**src/rtl/npu_axi_rd_arbiter_if.sv**
```systemverilog
// AXI read address/data channel bundle shared by requesters and master.
// The slave view is the arbiter's side of a requester link.
interface npu_axi_rd_arbiter_if #(
  parameter int ADDR_W = 64,
  parameter int DATA_W = 256
);
  logic              arvalid;
  logic              arready;
  logic [ADDR_W-1:0] araddr;
  logic [7:0]        arlen;
  logic [2:0]        arsize;
  logic              rvalid;
  logic              rready;
  logic [DATA_W-1:0] rdata;
  logic              rlast;

  modport master (
    output arvalid, araddr, arlen, arsize, rready,
    input  arready, rvalid, rdata, rlast
  );

  modport slave (
    input  arvalid, araddr, arlen, arsize, rready,
    output arready, rvalid, rdata, rlast
  );
endinterface

```
**src/rtl/npu_axi_rd_arbiter.sv**
```systemverilog
// Two-requester AXI read arbiter: round-robin grant, one burst in flight,
// R channel steered to the granted requester, sticky burst-length check.
module npu_axi_rd_arbiter #(
  parameter int ADDR_W = 64,
  parameter int DATA_W = 256
) (
  input  logic                  clk,
  input  logic                  rst,
  npu_axi_rd_arbiter_if.slave   s0,
  npu_axi_rd_arbiter_if.slave   s1,
  npu_axi_rd_arbiter_if.master  m_axi,
  output logic                  grant_id,
  output logic                  busy,
  output logic                  len_err,
  input  logic                  err_clr
);

  typedef enum logic [1:0] {
    IDLE,
    ADDR,
    DATA
  } state_t;

  state_t            r_state;
  state_t            w_next;
  logic              r_last_grant;
  logic              r_grant_id;
  logic              r_arvalid;
  logic              r_len_err;
  logic [ADDR_W-1:0] r_araddr;
  logic [7:0]        r_arlen;
  logic [2:0]        r_arsize;
  logic [8:0]        r_cnt;

  logic              w_req;
  logic              w_win;
  logic              w_ar_hs;
  logic              w_m_ar_hs;
  logic              w_g0;
  logic              w_g1;
  logic              w_r_hs;
  logic              w_len_set;
  logic [7:0]        w_sel_len;
  logic [DATA_W-1:0] w_rdata;

  // Tie goes to whoever was not served last; a lone request always wins.
  assign w_req     = s0.arvalid | s1.arvalid;
  assign w_win     = (s0.arvalid & s1.arvalid) ? ~r_last_grant : s1.arvalid;
  assign w_ar_hs   = (r_state == IDLE) & w_req;
  assign w_m_ar_hs = (r_state == ADDR) & r_arvalid & m_axi.arready;
  assign w_g0      = (r_state == DATA) & ~r_grant_id;
  assign w_g1      = (r_state == DATA) & r_grant_id;
  assign w_r_hs    = (r_state == DATA) & m_axi.rvalid & m_axi.rready;
  assign w_sel_len = w_win ? s1.arlen : s0.arlen;
  assign w_rdata   = m_axi.rdata;

  assign w_len_set = w_r_hs &
    (m_axi.rlast ? (r_cnt != 9'd1) : (r_cnt == 9'd1));

  assign s0.arready = w_ar_hs & ~w_win;
  assign s1.arready = w_ar_hs & w_win;

  assign s0.rvalid = w_g0 & m_axi.rvalid;
  assign s1.rvalid = w_g1 & m_axi.rvalid;
  assign s0.rdata  = w_g0 ? w_rdata : '0;
  assign s1.rdata  = w_g1 ? w_rdata : '0;
  assign s0.rlast  = w_g0 & m_axi.rlast;
  assign s1.rlast  = w_g1 & m_axi.rlast;

  assign m_axi.rready  = (w_g0 & s0.rready) | (w_g1 & s1.rready);
  assign m_axi.arvalid = r_arvalid;
  assign m_axi.araddr  = r_araddr;
  assign m_axi.arlen   = r_arlen;
  assign m_axi.arsize  = r_arsize;

  assign grant_id = r_grant_id;
  assign busy     = (r_state != IDLE);
  assign len_err  = r_len_err;

  always_ff @(posedge clk) begin
    if (rst) r_state <= IDLE;
    else     r_state <= w_next;
  end

  always_comb begin
    w_next = r_state;
    unique case (r_state)
      IDLE:    if (w_ar_hs) w_next = ADDR;
      ADDR:    if (w_m_ar_hs) w_next = DATA;
      DATA:    if (w_r_hs && m_axi.rlast) w_next = IDLE;
      default: w_next = IDLE;
    endcase
  end

  always_ff @(posedge clk) begin
    if (rst) begin
      r_last_grant <= 1'b1;
      r_grant_id   <= 1'b0;
      r_arvalid    <= 1'b0;
      r_araddr     <= '0;
      r_arlen      <= '0;
      r_arsize     <= '0;
      r_cnt        <= '0;
      r_len_err    <= 1'b0;
    end else begin
      if (w_ar_hs) begin
        r_araddr   <= w_win ? s1.araddr : s0.araddr;
        r_arlen    <= w_sel_len;
        r_arsize   <= w_win ? s1.arsize : s0.arsize;
        r_grant_id <= w_win;
        r_cnt      <= {1'b0, w_sel_len} + 9'd1;
        r_arvalid  <= 1'b1;
      end else if (w_m_ar_hs) begin
        r_arvalid  <= 1'b0;
      end
      // Counter parks at zero if the slave overruns the burst.
      if (w_r_hs) begin
        if (r_cnt != 9'd0) r_cnt <= r_cnt - 9'd1;
        if (m_axi.rlast) r_last_grant <= r_grant_id;
      end
      if (w_len_set)    r_len_err <= 1'b1;
      else if (err_clr) r_len_err <= 1'b0;
    end
  end

endmodule

```
**src/flat_wrapper.sv**
```systemverilog
// flat-port wrapper written by rule: the top's interface ports become plain ports
module npu_axi_rd_arbiter_flat 
#(
  parameter int ADDR_W = 64,
  parameter int DATA_W = 256
)
  (clk, rst, grant_id, busy, len_err, err_clr, s0_arvalid, s0_araddr, s0_arlen, s0_arsize, s0_rready, s0_arready, s0_rvalid, s0_rdata, s0_rlast, s1_arvalid, s1_araddr, s1_arlen, s1_arsize, s1_rready, s1_arready, s1_rvalid, s1_rdata, s1_rlast, m_axi_arvalid, m_axi_araddr, m_axi_arlen, m_axi_arsize, m_axi_rready, m_axi_arready, m_axi_rvalid, m_axi_rdata, m_axi_rlast);
  npu_axi_rd_arbiter_if #(.ADDR_W(ADDR_W), .DATA_W(DATA_W)) s0_i ();
  npu_axi_rd_arbiter_if #(.ADDR_W(ADDR_W), .DATA_W(DATA_W)) s1_i ();
  npu_axi_rd_arbiter_if #(.ADDR_W(ADDR_W), .DATA_W(DATA_W)) m_axi_i ();
  input  logic clk;
  input  logic rst;
  output logic grant_id;
  output logic busy;
  output logic len_err;
  input  logic err_clr;
  input wire logic [$bits(s0_i.arvalid)-1:0] s0_arvalid;
  input wire logic [$bits(s0_i.araddr)-1:0] s0_araddr;
  input wire logic [$bits(s0_i.arlen)-1:0] s0_arlen;
  input wire logic [$bits(s0_i.arsize)-1:0] s0_arsize;
  input wire logic [$bits(s0_i.rready)-1:0] s0_rready;
  output wire logic [$bits(s0_i.arready)-1:0] s0_arready;
  output wire logic [$bits(s0_i.rvalid)-1:0] s0_rvalid;
  output wire logic [$bits(s0_i.rdata)-1:0] s0_rdata;
  output wire logic [$bits(s0_i.rlast)-1:0] s0_rlast;
  input wire logic [$bits(s1_i.arvalid)-1:0] s1_arvalid;
  input wire logic [$bits(s1_i.araddr)-1:0] s1_araddr;
  input wire logic [$bits(s1_i.arlen)-1:0] s1_arlen;
  input wire logic [$bits(s1_i.arsize)-1:0] s1_arsize;
  input wire logic [$bits(s1_i.rready)-1:0] s1_rready;
  output wire logic [$bits(s1_i.arready)-1:0] s1_arready;
  output wire logic [$bits(s1_i.rvalid)-1:0] s1_rvalid;
  output wire logic [$bits(s1_i.rdata)-1:0] s1_rdata;
  output wire logic [$bits(s1_i.rlast)-1:0] s1_rlast;
  output wire logic [$bits(m_axi_i.arvalid)-1:0] m_axi_arvalid;
  output wire logic [$bits(m_axi_i.araddr)-1:0] m_axi_araddr;
  output wire logic [$bits(m_axi_i.arlen)-1:0] m_axi_arlen;
  output wire logic [$bits(m_axi_i.arsize)-1:0] m_axi_arsize;
  output wire logic [$bits(m_axi_i.rready)-1:0] m_axi_rready;
  input wire logic [$bits(m_axi_i.arready)-1:0] m_axi_arready;
  input wire logic [$bits(m_axi_i.rvalid)-1:0] m_axi_rvalid;
  input wire logic [$bits(m_axi_i.rdata)-1:0] m_axi_rdata;
  input wire logic [$bits(m_axi_i.rlast)-1:0] m_axi_rlast;
  assign s0_i.arvalid = s0_arvalid;
  assign s0_i.araddr = s0_araddr;
  assign s0_i.arlen = s0_arlen;
  assign s0_i.arsize = s0_arsize;
  assign s0_i.rready = s0_rready;
  assign s0_arready = s0_i.arready;
  assign s0_rvalid = s0_i.rvalid;
  assign s0_rdata = s0_i.rdata;
  assign s0_rlast = s0_i.rlast;
  assign s1_i.arvalid = s1_arvalid;
  assign s1_i.araddr = s1_araddr;
  assign s1_i.arlen = s1_arlen;
  assign s1_i.arsize = s1_arsize;
  assign s1_i.rready = s1_rready;
  assign s1_arready = s1_i.arready;
  assign s1_rvalid = s1_i.rvalid;
  assign s1_rdata = s1_i.rdata;
  assign s1_rlast = s1_i.rlast;
  assign m_axi_arvalid = m_axi_i.arvalid;
  assign m_axi_araddr = m_axi_i.araddr;
  assign m_axi_arlen = m_axi_i.arlen;
  assign m_axi_arsize = m_axi_i.arsize;
  assign m_axi_rready = m_axi_i.rready;
  assign m_axi_i.arready = m_axi_arready;
  assign m_axi_i.rvalid = m_axi_rvalid;
  assign m_axi_i.rdata = m_axi_rdata;
  assign m_axi_i.rlast = m_axi_rlast;
  npu_axi_rd_arbiter #(.ADDR_W(ADDR_W), .DATA_W(DATA_W)) u_core (.clk(clk), .rst(rst), .s0(s0_i), .s1(s1_i), .m_axi(m_axi_i), .grant_id(grant_id), .busy(busy), .len_err(len_err), .err_clr(err_clr));
endmodule
```
**config.mk**
```make
export PLATFORM = asap7
export DESIGN_NAME = npu_axi_rd_arbiter_flat
export DESIGN_NICKNAME = d
export VERILOG_FILES = /design/src/rtl/npu_axi_rd_arbiter_if.sv /design/src/rtl/npu_axi_rd_arbiter.sv /design/src/flat_wrapper.sv
export SDC_FILE = /design/constraint.sdc
export NUM_CORES = 1
export LEC_CHECK = 0
export BUFFER_PORTS_ARGS = -buffer_cell BUFx3_ASAP7_75t_R
export CAP_MARGIN = 20
export CORE_AREA = 2 2 32.9 33.1
export CORNER = BC
export CTS_CLUSTER_DIAMETER = 20
export CTS_CLUSTER_SIZE = 40
export DETAILED_ROUTE_END_ITERATION = 6
export DIE_AREA = 0 0 34.9 35.1
export GPL_ROUTABILITY_DRIVEN = 1
export SYNTH_ARGS = -nofsm -noshare
export SYNTH_HDL_FRONTEND = slang
export SYNTH_SLANG_ARGS = --single-unit
```
**constraint.sdc**
```tcl
# times in ps, capacitances in fF
create_clock -name clk -period 537 [get_ports clk]
set_input_delay 134.25 -clock clk [delete_from_list [all_inputs] [get_ports clk]]
set_output_delay 134.25 -clock clk [all_outputs]
set_load 5 [all_outputs]
```
* Yosys cells after proc, flatten, opt, wreduce, memory -nomap -nowiden
Cells that the tools add are included.
Widths: inputs -> output; s select.
** Storage, ports and cells
- Register bits :: 90
- Logic and storage cells :: 66
- Bits of input ports :: 416
- Output and inout bits :: 598
** Cells by class
- Mux-type cells :: 18
- Bitwise gates (word level) :: 22
- Reduce and logical (&&, ||, !) cells :: 8
- $add $sub $neg :: 2
- Equal/unequal tests :: 7
** Operators by type and width (count)
- $mux 256 :: 2
- $mux 64 :: 1
- $mux 9 :: 3
- $and 1x1->1 :: 17
- $add 8x1->9 const B :: 1
- $eq 9x1->1 const B :: 1
- $ne 9x1->1 const B :: 1
- $reduce_bool 9->1 :: 1
- $sub 9x1->9 const B :: 1
- $mux 8 :: 1
- $mux 1 :: 6
- $mux 2 :: 3
- $pmux 2 s3 :: 1
- $reduce_bool 2->1 :: 3
- $ne 2x1->1 const B :: 2
- $mux 3 :: 1
- $not 1->1 :: 3
- $reduce_and 3->1 :: 1
- $eq 2x1->1 const B :: 1
- $eq 2x2->1 const B :: 1
- $logic_not 2->1 :: 1
- $ne 2x2->1 const B :: 1
- $or 1x1->1 :: 2
- $reduce_and 2->1 :: 1
- $logic_and 1x1->1 :: 1

* Logic depth before layout (Yosys ltp)
Gate-level depths: netlist of run 1.
- Depth in word-level cells :: 8
- Gate-level depth with buffers :: 7
- Gate-level depth less buffers :: 6

* Worst setup path before layout of run 1
OpenSTA, ideal clock, no wires.
- Path type :: input to output
- Start point :: input s1_arvalid
- End point :: output s0_arready
- Data arrival time :: 231.9 ps
- Slack :: 170.9 ps
- Buffers on the path :: 3
- Stages on the path :: 5
- Required time :: 402.8 ps
- Path through :: BUFx6f OA21x2 BUFx2 BUFx2 AND2x2
** On the way
- Word-level cells in the longest chain between the ends :: 4
- Elaborated cells between the ends (all ways) :: 6
- Classes of those cells :: 1 x mux; 5 x bitwise
** Ends and longest elaborated chain
- from (decl) :: RTL line flat_wrapper.sv:26 : input wire logic [$bits(s1_i.arvalid)-1:0] s1_arvalid;
- $and 1x1->1 :: RTL line npu_axi_rd_arbiter.sv:48 : assign w_win = (s0.arvalid & s1.arvalid) ? ~r_last_grant : s1.arvalid;
- $mux 1 :: RTL line npu_axi_rd_arbiter.sv:48
- $not 1->1 :: RTL line npu_axi_rd_arbiter.sv:60 : assign s0.arready = w_ar_hs & ~w_win;
- $and 1x1->1 * :: RTL line npu_axi_rd_arbiter.sv:60
- to (decl) :: RTL line flat_wrapper.sv:22 : output wire logic [$bits(s0_i.arready)-1:0] s0_arready;
Mark *: on every way between the ends. The rest lies on a longest branch, timed or not.

* Worst setup path in the final report of run 1
- Start point :: register u_core.r_state[1]
- End point :: output s0_rdata[47]
** On the way
- Word-level cells in the longest chain between the ends :: 3
** Ends and longest elaborated chain
- from (decl) :: RTL line npu_axi_rd_arbiter.sv:24 : state_t r_state;
- from (signal assigned) :: RTL line npu_axi_rd_arbiter.sv:82 : else r_state <= w_next;
- $eq 2x2->1 :: RTL line npu_axi_rd_arbiter.sv:51 : assign w_g0 = (r_state == DATA) & ~r_grant_id;
- $and 1x1->1 :: RTL line npu_axi_rd_arbiter.sv:51
- $mux 256 :: RTL line npu_axi_rd_arbiter.sv:65 : assign s0.rdata = w_g0 ? w_rdata : '0;
- to (decl) :: RTL line flat_wrapper.sv:24 : output wire logic [$bits(s0_i.rdata)-1:0] s0_rdata;
No other way between the ends.

==> impl_metrics.tcl, run 1 <==
set metrics [dict create \
    outcome "complete, no violations" \
    grt_setup_unrepaired "false" \
    fin_crit_ps 468 \
    syn_to_final_growth_pct 77.1 \
    cts_setup_buffers 0 \
    dp_cells 2411 \
    grtUsageTotal_pct 11.2 \
    drive_gt1_share_pct 85.7 \
    drc 0 \
    criticalPathCategory "reg -> out" \
    p_per_area_nw_per_um2 4540 \
    vdd_drop_max_mv 1.93 \
    die_y_um 35.1 \
    cp.required_ps 403 \
    tightestPinTransition_ps 180 \
    hold-path-cell-count 1 \
    cts-htree-levels 3 \
    fin_nets 2553 \
    fmaxAchievable_ghz 2.14 \
    die_w_um 34.9 \
    cp_max_fo 67 \
    port-buffer-count 1013 \
    ys_seq_elements 90 \
    n_fill_cell 4372 \
    slew_headroom_pct 43.8 \
    netlist_area_sq_um 123 \
    yosysUniqueCellTypes 37 \
    first_pass_iters 4 \
    rrSetupSlack_ps 274 \
    insertion_delay_ps 45 \
    instances_no_fill 2428 \
    grt_pass1_wl_mm 14.7 \
    synth_fp_nets 1612 \
    hpwl_mm 11.0 \
    cts_tree "built" \
    ys_seq_area_share_pct 21.4 \
    cp-end-kind "output port" \
    clk_pin_slew_ps 16 \
    hold_class "reg -> reg" \
    period_share_pct 87.1 \
    core_sq_um 949 \
    setup_viol 0 \
    syn_area_per_cell_sq_um 0.103 \
    clk_path_buf_depth 2 \
    route.antenna.remaining_nets 0 \
    start_util_pct 12.9 \
    fin_ws_ps 69.1 \
    syn_inst 1196 \
    tns_ps 0 \
    dp_slack_ps 152 \
    rows 114 \
    cts_hold_buf 0 \
    routabilityCongestion 0.647 \
    fp.dieArea_sq_um 1220 \
    maxSlewViolCount 0 \
    num_vias 15600 \
    grt_pass1_vias 14100 \
    grt_max_degree 100 \
    reg2reg_depth 5 \
    drtIter0Drc 210 \
    post_cts_resized 0 \
    ioPinCount 1014 \
    maxCapViolCount 0 \
    skew_ps 2.85 \
    wire_per_inst_um 4.97 \
    cts.sinks 90 \
    cp-start-kind "flip-flop" \
    grt_overflow_total 0 \
    diodes 0 \
    finalHoldViolCount 0 \
    clockRootBuffer "BUFx8" \
    finalPower_mw 0.988 \
    p_leak_nw 183 \
    yosysWarningCount 1 \
    drt-total-wl_mm 12.1 \
    arrival_ps 334 \
    cts_buffers 9 \
    viasPerCell 6.43 \
]
[metal layers]
layer	up-vias	global-route usage (%)	wire length, um
M1	5607	-	-
M2	7687	18.2	3590
M3	1672	16.8	4140
M4	620	11.2	2350
M5	12	10.7	1960
M6	4	0.0938	10
M7	-	0.159	20
[report_power, final]
part,internal (mW),leakage [nW],switching (mW)
logic,0.229,166,0.221
clock network,0.112,2.46,0.119
registers,0.294,14.4,0.0137
total,0.635,183,0.353
[state kept, by name, indices dropped and copies added (netlist names)]
register	flops
u_core.grant_id	1
u_core.m_axi.arlen	8
u_core.m_axi.arvalid	1
u_core.r_last_grant	1
u_core.r_state	2
u_core.m_axi.araddr	64
u_core.m_axi.arsize	3
u_core.len_err	1
u_core.r_cnt	9
[per-stage QoR]
stage	hold WS, ps	area [sq um]	util, %
after detailed placement	41.0	214	22.6
after global placement	40.6	214	22.6
after floorplan	39.1	123	-
final	40.8	218	22.9
after CTS	41.4	217	22.9
after global routing	42.6	218	22.9
[critical path: stages (launching register included)]
cell,delay [ps]
DFFHQNx1,45
INVx1,20
AND3x4,34
BUFx16f,30
BUFx6f,40
AND2x2,27
BUFx3,17
[cell usage in the layout (no fill, tap or decap), types with 3 or more instances in the layout]
| cell | synthesis | layout |
|---|---|---|
| XOR2x2 | 4 | 4 |
| INVx1 | 86 | 86 |
| BUFx3 | 11 | 1028 |
| OA211x2 | 81 | 81 |
| AND2x2 | 671 | 671 |
| BUFx6f | 3 | 4 |
| AND3x1 | 11 | 9 |
| AND3x4 | 1 | 3 |
| AND4x1 | 3 | 3 |
| BUFx8 | 0 | 9 |
| XNOR2x2 | 3 | 3 |
| OR3x1 | 70 | 70 |
| DFFHQNx1 | 90 | 90 |
| AO21x1 | 11 | 11 |
| AOI211x1 | 4 | 4 |
| OAI21x1 | 3 | 3 |
| AO21x2 | 3 | 3 |
| NAND2x1 | 12 | 12 |
| NOR2x1 | 5 | 5 |
| OA21x2 | 13 | 13 |
[area by class of cell]
class	count	area (sq um)	share of cell area (%)
tap	286	8.34	3.83
inverter	87	3.83	1.76
sequential	90	26.2	12.1
timing repair buffer	1033	90.8	41.7
clock inverter	6	1.17	0.536
multi-input combinational	916	85.2	39.1
clock buffer	10	2.01	0.925
[synth_stat cells]
master    count  area, sq um
XOR2x2        4        0.642
AO21x1       11        0.962
BUFx6f        3        0.437
AND3x1       11        0.962
AOI21x1       1        0.117
OAI21x1       3        0.350
AO32x1        2        0.233
NAND3x1       1        0.160
AO21x2        3        0.306
NOR2x1        5        0.437
AO221x2       1        0.160
OAI22x1       1        0.146
OR2x2         2        0.175
AO221x1       2        0.292
OA22x2        1        0.146
INVx1        86         3.76
AND3x4        1        0.204
XNOR2x1       2        0.350
AO33x2        1        0.146
AND4x1        3        0.306
XNOR2x2       3        0.481
AND5x1        1        0.117
NOR3x1        1        0.160
NAND2x1      12         1.05
BUFx3        11        0.962
INVx3         1       0.0729
OA21x2       13         1.33
OA211x2      81         9.45
AO22x1        1        0.131
OR3x1        70         6.12
OR4x1         1        0.102
AND5x2        1        0.292
AOI211x1      4        0.700
DFFHQNx1     90         26.2
BUFx2        89         6.49
AND2x2      671         58.7
AND3x2        2        0.204
[worst paths after layout]
path | startpoint | endpoint
setup / recovery | u_core.r_state[1] | s0_rdata[47]
hold / removal | u_core.m_axi.arlen[0] | u_core.m_axi.arlen[0]
setup reg to reg | u_core.r_state[0] | u_core.m_axi.araddr[29]
hold reg to reg | u_core.m_axi.arlen[0] | u_core.m_axi.arlen[0]
[logic make-up (layout without fill, tap and decap cells)]
group	count (synthesis)	count (layout)	share of synthesized area, %
AND/OR/NAND/NOR	782	782	56.1
buffers and inverters	190	1136	9.54
AO/OA/AOI/OAI	125	125	11.8
flip-flops	90	90	21.4
XOR/XNOR	9	9	1.20
No activity file was read; power rests on OpenSTA's default activity.
==> inputs of run 2 (changes only) <==
--- a/config.mk
+++ b/config.mk
@@ -14,6 +14,7 @@
 export DETAILED_ROUTE_END_ITERATION = 6
 export DIE_AREA = 0 0 34.9 35.1
 export GPL_ROUTABILITY_DRIVEN = 1
+export RECOVER_POWER = 25
 export SYNTH_ARGS = -nofsm -noshare
 export SYNTH_HDL_FRONTEND = slang
 export SYNTH_SLANG_ARGS = --single-unit
==> constraint.sdc (replaced) <==
# times in ps, capacitances in fF
create_clock -name clk -period 537 [get_ports clk]
set_input_delay 26.85 -clock clk [delete_from_list [all_inputs] [get_ports clk]]
set_output_delay 26.85 -clock clk [all_outputs]
set_load 5 [all_outputs]
==> run 2 against run 1 <==
- via count down 0.65%
- register-to-register slack worse by 61 ps
- total power about the same
- non-clock buffer count down 4
==> impl_metrics.tcl, run 2 (synthesis gave the netlist of run 1 again) <==
set metrics [dict create \
    outcome "complete, no violations" \
    arrival_ps 331 \
    drive_gt1_share_pct 85.7 \
    route.antenna.remaining_nets 0 \
    maxCapViolCount 0 \
    cp-start-kind "flip-flop" \
    grt_max_degree 101 \
    route.m4.wl_mm 2.49 \
    grt_setup_unrepaired "false" \
    p_leak_nw 180 \
    fin_hold_ws_ps 12.3 \
    regToRegEndpoint "u_core.m_axi.araddr[57]" \
    tns_ps 0 \
    first_pass_iters 4 \
    grtUsageTotal_pct 11.1 \
    diodes 0 \
    port-buffer-count 1013 \
    m2_length_mm 3.38 \
    num_vias 15500 \
    drc 0 \
    n_fill_cell 4429 \
    criticalPathCategory "reg -> out" \
    place_area_sq_um 214 \
    r2r-start "u_core.r_state[0]" \
    insertion_delay_ps 45 \
    clockRootBuffer "BUFx8" \
    grt_pass1_wl_mm 14.7 \
    rows 114 \
    core_sq_um 949 \
    die_w_um 34.9 \
    pwr-share-comb_pct 44.3 \
    viasPerCell 6.40 \
    p_per_area_nw_per_um2 4580 \
    fp.dieArea_sq_um 1220 \
    wl_m3_mm 4.28 \
    tightestPinTransition_ps 284 \
    clock_power_share_pct 24.5 \
    cp-endpoint "s0_rdata[86]" \
    fmaxAchievable_ghz 2.79 \
    finalHoldViolCount 0 \
    rrSetupSlack_ps 213 \
    largest_reg_flops 64 \
    clk_path_buf_depth 2 \
    skew_ps 3.87 \
    power_switching_mw 0.328 \
    p_seq_share_pct 31.2 \
    reg2reg_depth 5 \
    grt_overflow_total 0 \
    worstSetupStartpoint "u_core.r_state[1]" \
    syn_to_final_growth_pct 75.5 \
    clk_pin_slew_ps 15 \
    period_share_pct 66.7 \
    cts_buffers 9 \
    mostFrequentLayoutCells "BUFx3, AND2x2, BUFx2" \
    die_y_um 35.1 \
    grt_pass1_vias 14100 \
    cp-end-kind "output port" \
    postLayoutCellArea_sq_um 216 \
    cts.sinks 90 \
    hold_class "in -> reg" \
    top_layer "M7" \
    wire_per_inst_um 4.95 \
    slew_headroom_pct 11.4 \
    p_int_mw 0.659 \
    final_common_cell "BUFx3" \
    ioPinCount 1014 \
    cp_max_fo 100 \
    routabilityCongestion 0.633 \
    p_sw_share_pct 33.2 \
    setup_viol 0 \
    drt-total-wl_mm 12.0 \
    cts_tree "built" \
    vdd_drop_max_mv 1.67 \
    cp.required_ps 510 \
    maxSlewViolCount 0 \
    cts-htree-levels 3 \
    drtIter0Drc 304 \
    fin_nets 2549 \
    start_util_pct 12.9 \
    hpwl_mm 10.9 \
    fin_crit_ps 358 \
    worstHoldStart "rst" \
]
[run 2: cell count changes in the layout (fill, tap and decap cells not counted), moves of 2 or more]
cell and delta:
BUFx3 -98, INVx5 -2, BUFx12f +2, BUFx2 +95
INVx8 -2, INVx3 +2
[run 2: metal layers]
metal,up-vias,GRT usage [%]
M6,2,0
M7,-,0
M1,5599,-
M2,7695,17.1
M4,615,12.2
M5,8,9.76
M3,1581,17.5
[run 2: layout make-up]
type	count	area, sq um	area share, %
flip-flops and latches	90	26.2	12.2
clock inverters	2	0.146	0.0676
multi-input cells	916	85.2	39.5
repair buffers	1029	89.2	41.3
inverters	87	3.83	1.78
clock buffers	13	2.76	1.28
well taps	286	8.34	3.87
[run 2: power by group through the flow]
stage	clock [mW]	combinational (mW)	sequential [mW]
floorplan	0	0.248	0.314
global placement	0	0.448	0.316
detailed placement	0	0.448	0.316
CTS	0.246	0.450	0.308
global route	0.252	0.454	0.309
finish	0.242	0.437	0.308
[run 2: per-stage QoR]
step	power (mW)	worst slack, ps	std cells	util (%)
3_5_place_dp	0.764	249	2405	22.5
6_report	0.988	179	2423	22.7
3_3_place_gp	0.764	246	2404	22.5
5_1_grt	1.02	163	2423	22.7
2_1_floorplan	0.561	338	1196	-
4_1_cts	1.00	198	2422	22.8
[run 2: worst min-delay path by stage]
| stage | endpoint | slack (ps) | cells after the start |
|---|---|---|---|
| after floorplan | u_core.len_err | 33 | 2 |
| after global placement | u_core.m_axi.arlen[0] | 43 | 1 |
| after detailed placement | u_core.m_axi.arlen[0] | 43 | 1 |
| after CTS | u_core.r_state[1] | 8 | 3 |
| after global routing | u_core.r_state[1] | 10 | 3 |
| final | u_core.r_cnt[2] | 12 | 3 |
[run 2: repair_timing]
item	in CTS	in global routing
resized for setup	0	0
hold buffers	2	0
setup buffers	0	0
hold endpoints to repair	6	0
[run 2: worst max-delay path, cell delays in order, from the launching register on]
cell	delay [ps]
DFFHQNx1	44
INVx1	20
AND3x4	33
BUFx3	61
AND2x2	22
BUFx3	16
==> inputs of run 3 (changes only) <==
--- a/config.mk
+++ b/config.mk
@@ -5,14 +5,15 @@
 export SDC_FILE = /design/constraint.sdc
 export NUM_CORES = 1
 export LEC_CHECK = 0
+export ABC_AREA = 1
 export BUFFER_PORTS_ARGS = -buffer_cell BUFx3_ASAP7_75t_R
 export CAP_MARGIN = 20
-export CORE_AREA = 2 2 32.9 33.1
+export CORE_AREA = 2 2 32.8 33
 export CORNER = BC
 export CTS_CLUSTER_DIAMETER = 20
 export CTS_CLUSTER_SIZE = 40
 export DETAILED_ROUTE_END_ITERATION = 6
-export DIE_AREA = 0 0 34.9 35.1
+export DIE_AREA = 0 0 34.8 35
 export GPL_ROUTABILITY_DRIVEN = 1
 export RECOVER_POWER = 25
 export SYNTH_ARGS = -nofsm -noshare
==> constraint.sdc (replaced) <==
# times in ps, capacitances in fF
create_clock -name clk -period 330 [get_ports clk]
set_input_delay 16.5 -clock clk [delete_from_list [all_inputs] [get_ports clk]]
set_output_delay 16.5 -clock clk [all_outputs]
set_load 5 [all_outputs]
==> run 3 against run 2 <==
- clock power rose by 57%
- register-to-register slack got worse by 150 ps
- die area is 0.57% lower
- non-clock buffer count is 160 higher
- cell count grew 6.4%
- synthesized cell count rose by 3.8%
- total power rose by 75%
- sequential cell count unchanged
- cell area up 5.8%
- synthesized area increased by 3.0%
- wire length decreased by 2.0%
- combinational power is 96% higher
- critical path type unchanged
- largest cell class unchanged
- largest power group unchanged
==> impl_metrics.tcl, run 3 <==
set metrics [dict create \
    setup_viol 0 \
    maxCapViolCount 0 \
    drtIter0Drc 541 \
    yosys.cell_count.top_type "AND3x1" \
    fin_nets 2702 \
    ioPinCount 1014 \
    insertion_delay_ps 44 \
    route.antenna.remaining_nets 0 \
    n_fill_cell 4354 \
    rrSetupSlack_ps 64 \
    ys.flop_type "DFFHQNx1" \
    clock_power_share_pct 21.9 \
    grt_setup_unrepaired "false" \
    grt_overflow_total 0 \
    die_y_um 35 \
    arrival_ps 298 \
    p_int_mw 1.04 \
    diodes 0 \
    pwr-share-comb_pct 49.7 \
    fin_crit_ps 314 \
    routabilityCongestion 0.632 \
    cp.required_ps 314 \
    cp-start-kind "flip-flop" \
    finalHoldViolCount 0 \
    place_area_sq_um 216 \
    synth_area_leaders "AND3x1, DFFHQNx1, BUFx2" \
    finalPower_mw 1.73 \
    multi_input_area_sq_um 83.7 \
    instances_no_fill 2577 \
    r2r-start "u_core.r_state[0]" \
    yosysWarningCount 1 \
    largest_reg_flops 64 \
    cp_max_fo 81 \
    criticalPathCategory "reg -> out" \
    viasPerCell 7.29 \
    p_leak_nw 169 \
    slew_headroom_pct 49.9 \
    grt_pass1_wl_mm 14.8 \
    ys_seq_elements 90 \
    hold_class "in -> reg" \
    cp-end-kind "output port" \
    fin_hold_ws_ps 4.28 \
    netlist_area_sq_um 127 \
    yosysTopAreaCell "AND3x1" \
    hold-path-cell-count 4 \
    register_area_sq_um 26.2 \
    yosysUniqueCellTypes 28 \
    post-route-util_pct 24.1 \
    ys_seq_area_share_pct 20.7 \
    wire_per_inst_um 4.56 \
    p_sw_share_pct 39.7 \
    p_per_area_nw_per_um2 7570 \
    cts_buffers 9 \
    cts.sinks 90 \
    dp_cells 2421 \
    maxSlewViolCount 0 \
    vdd_drop_max_mv 3.04 \
    synth_fp_nets 1658 \
    async_flop_share_pct 0 \
    mostFrequentLayoutCells "BUFx3, AND3x1, BUFx2" \
    tightestPinTransition_ps 160 \
    rows 114 \
    cts_setup_buffers 0 \
    yosysTopAreaCellShare_pct 39.7 \
    reg2reg_depth 7 \
    core_sq_um 946 \
    clk_pin_slew_ps 17 \
    p_seq_share_pct 28.4 \
    drive_gt1_share_pct 57.3 \
    period_share_pct 95.2 \
    dp_slack_ps 79.6 \
    power_switching_mw 0.686 \
    cts-htree-levels 3 \
    regToRegEndpoint "u_core.m_axi.araddr[2]" \
    cts_tree "built" \
    port-buffer-count 1013 \
    clk_path_buf_depth 2 \
    synthTopCellsByCount "AND3x1, BUFx2, INVx1" \
    final_common_cell "BUFx3" \
    die_w_um 34.8 \
    start_util_pct 13.4 \
    syn_to_final_growth_pct 80.1 \
    syn_area_per_cell_sq_um 0.102 \
    drc 0 \
    grtUsageTotal_pct 10.9 \
    first_pass_iters 4 \
    fmaxAchievable_ghz 3.18 \
    skew_ps 2.52 \
    grt_max_degree 98 \
    fp.dieArea_sq_um 1220 \
    num_vias 18800 \
    syn_inst 1242 \
    grt_pass1_vias 16100 \
    hold_end "u_core.m_axi.arlen[1]" \
    tns_ps 0 \
    clockRootBuffer "BUFx8" \
    worstHoldStart "s1_arlen[1]" \
    fin_ws_ps 16.0 \
    postLayoutCellArea_sq_um 228 \
    outcome "complete, no violations" \
    drt-total-wl_mm 11.8 \
    hpwl_mm 10.3 \
]
-- run 3: cell types whose count changed in the layout (fill, tap and decap cells not counted), moves of 31 or more --
cell	before	now
OA21x2	13	67
BUFx2	95	226
OA211x2	81	2
NOR2x1	5	36
AND2x2	671	22
NAND2x1	12	48
OR3x1	70	1
AO22x1	1	53
AND3x1	9	574
-- run 3: cell families after synthesis --
group	synth area share (%)
AOI/OAI and AO/OA	16.8
xor gates and xnor gates	0.253
buffers and inverters	13.2
DFF	20.7
and+or+nand+nor	49.0
-- run 3: worst max-delay path by stage --
| stage | depth (start not counted) | end | from |
|---|---|---|---|
| detailed placement | 6 | s1_rdata[200] | u_core.r_state[0] |
| floorplan | 6 | s0_rdata[195] | u_core.r_state[0] |
| global placement | 6 | s0_rdata[119] | u_core.r_state[0] |
| CTS | 6 | s0_rdata[150] | u_core.r_state[0] |
| global route | 4 | s1_rdata[95] | u_core.grant_id |
| finish | 6 | s1_rdata[126] | u_core.r_state[0] |
-- run 3: final cells by class --
class | count | area share (%)
multi-input combinational | 883 | 36.7
inverter | 113 | 2.22
clock inverter | 4 | 0.371
clock buffer | 12 | 1.04
sequential | 90 | 11.5
tap | 286 | 3.66
timing repair buffer | 1189 | 44.5
-- run 3: power groups by stage --
stage	clock [mW]	combinational (mW)	sequential, mW
after floorplan	0	0.477	0.498
after global placement	0	0.815	0.504
after detailed placement	0	0.815	0.504
after CTS	0.385	0.869	0.491
after global routing	0.395	0.888	0.492
final	0.379	0.858	0.490
-- run 3: what timing repair did --
action | CTS | global route
endpoints found under the setup margin | 0 | 0
hold endpoints to repair | 77 | 0
resized for setup | 0 | 0
hold buffers | 139 | 0
-- run 3: worst max-delay path, cell delays in order, from the launching register on --
cell	delay (ps)
DFFHQNx1	56
INVx1	19
NOR2x2	19
BUFx3	31
BUFx6f	33
AND3x1	34
BUFx3	18
-- run 3: per-layer routing --
metal / wire length, um / global-route usage, %
M3: 4180 / 16.5
M2: 3600 / 19.8
M4: 2380 / 10.2
M5: 1560 / 8.51
M6: 5 / 0.0395
M7: 25 / 0.200
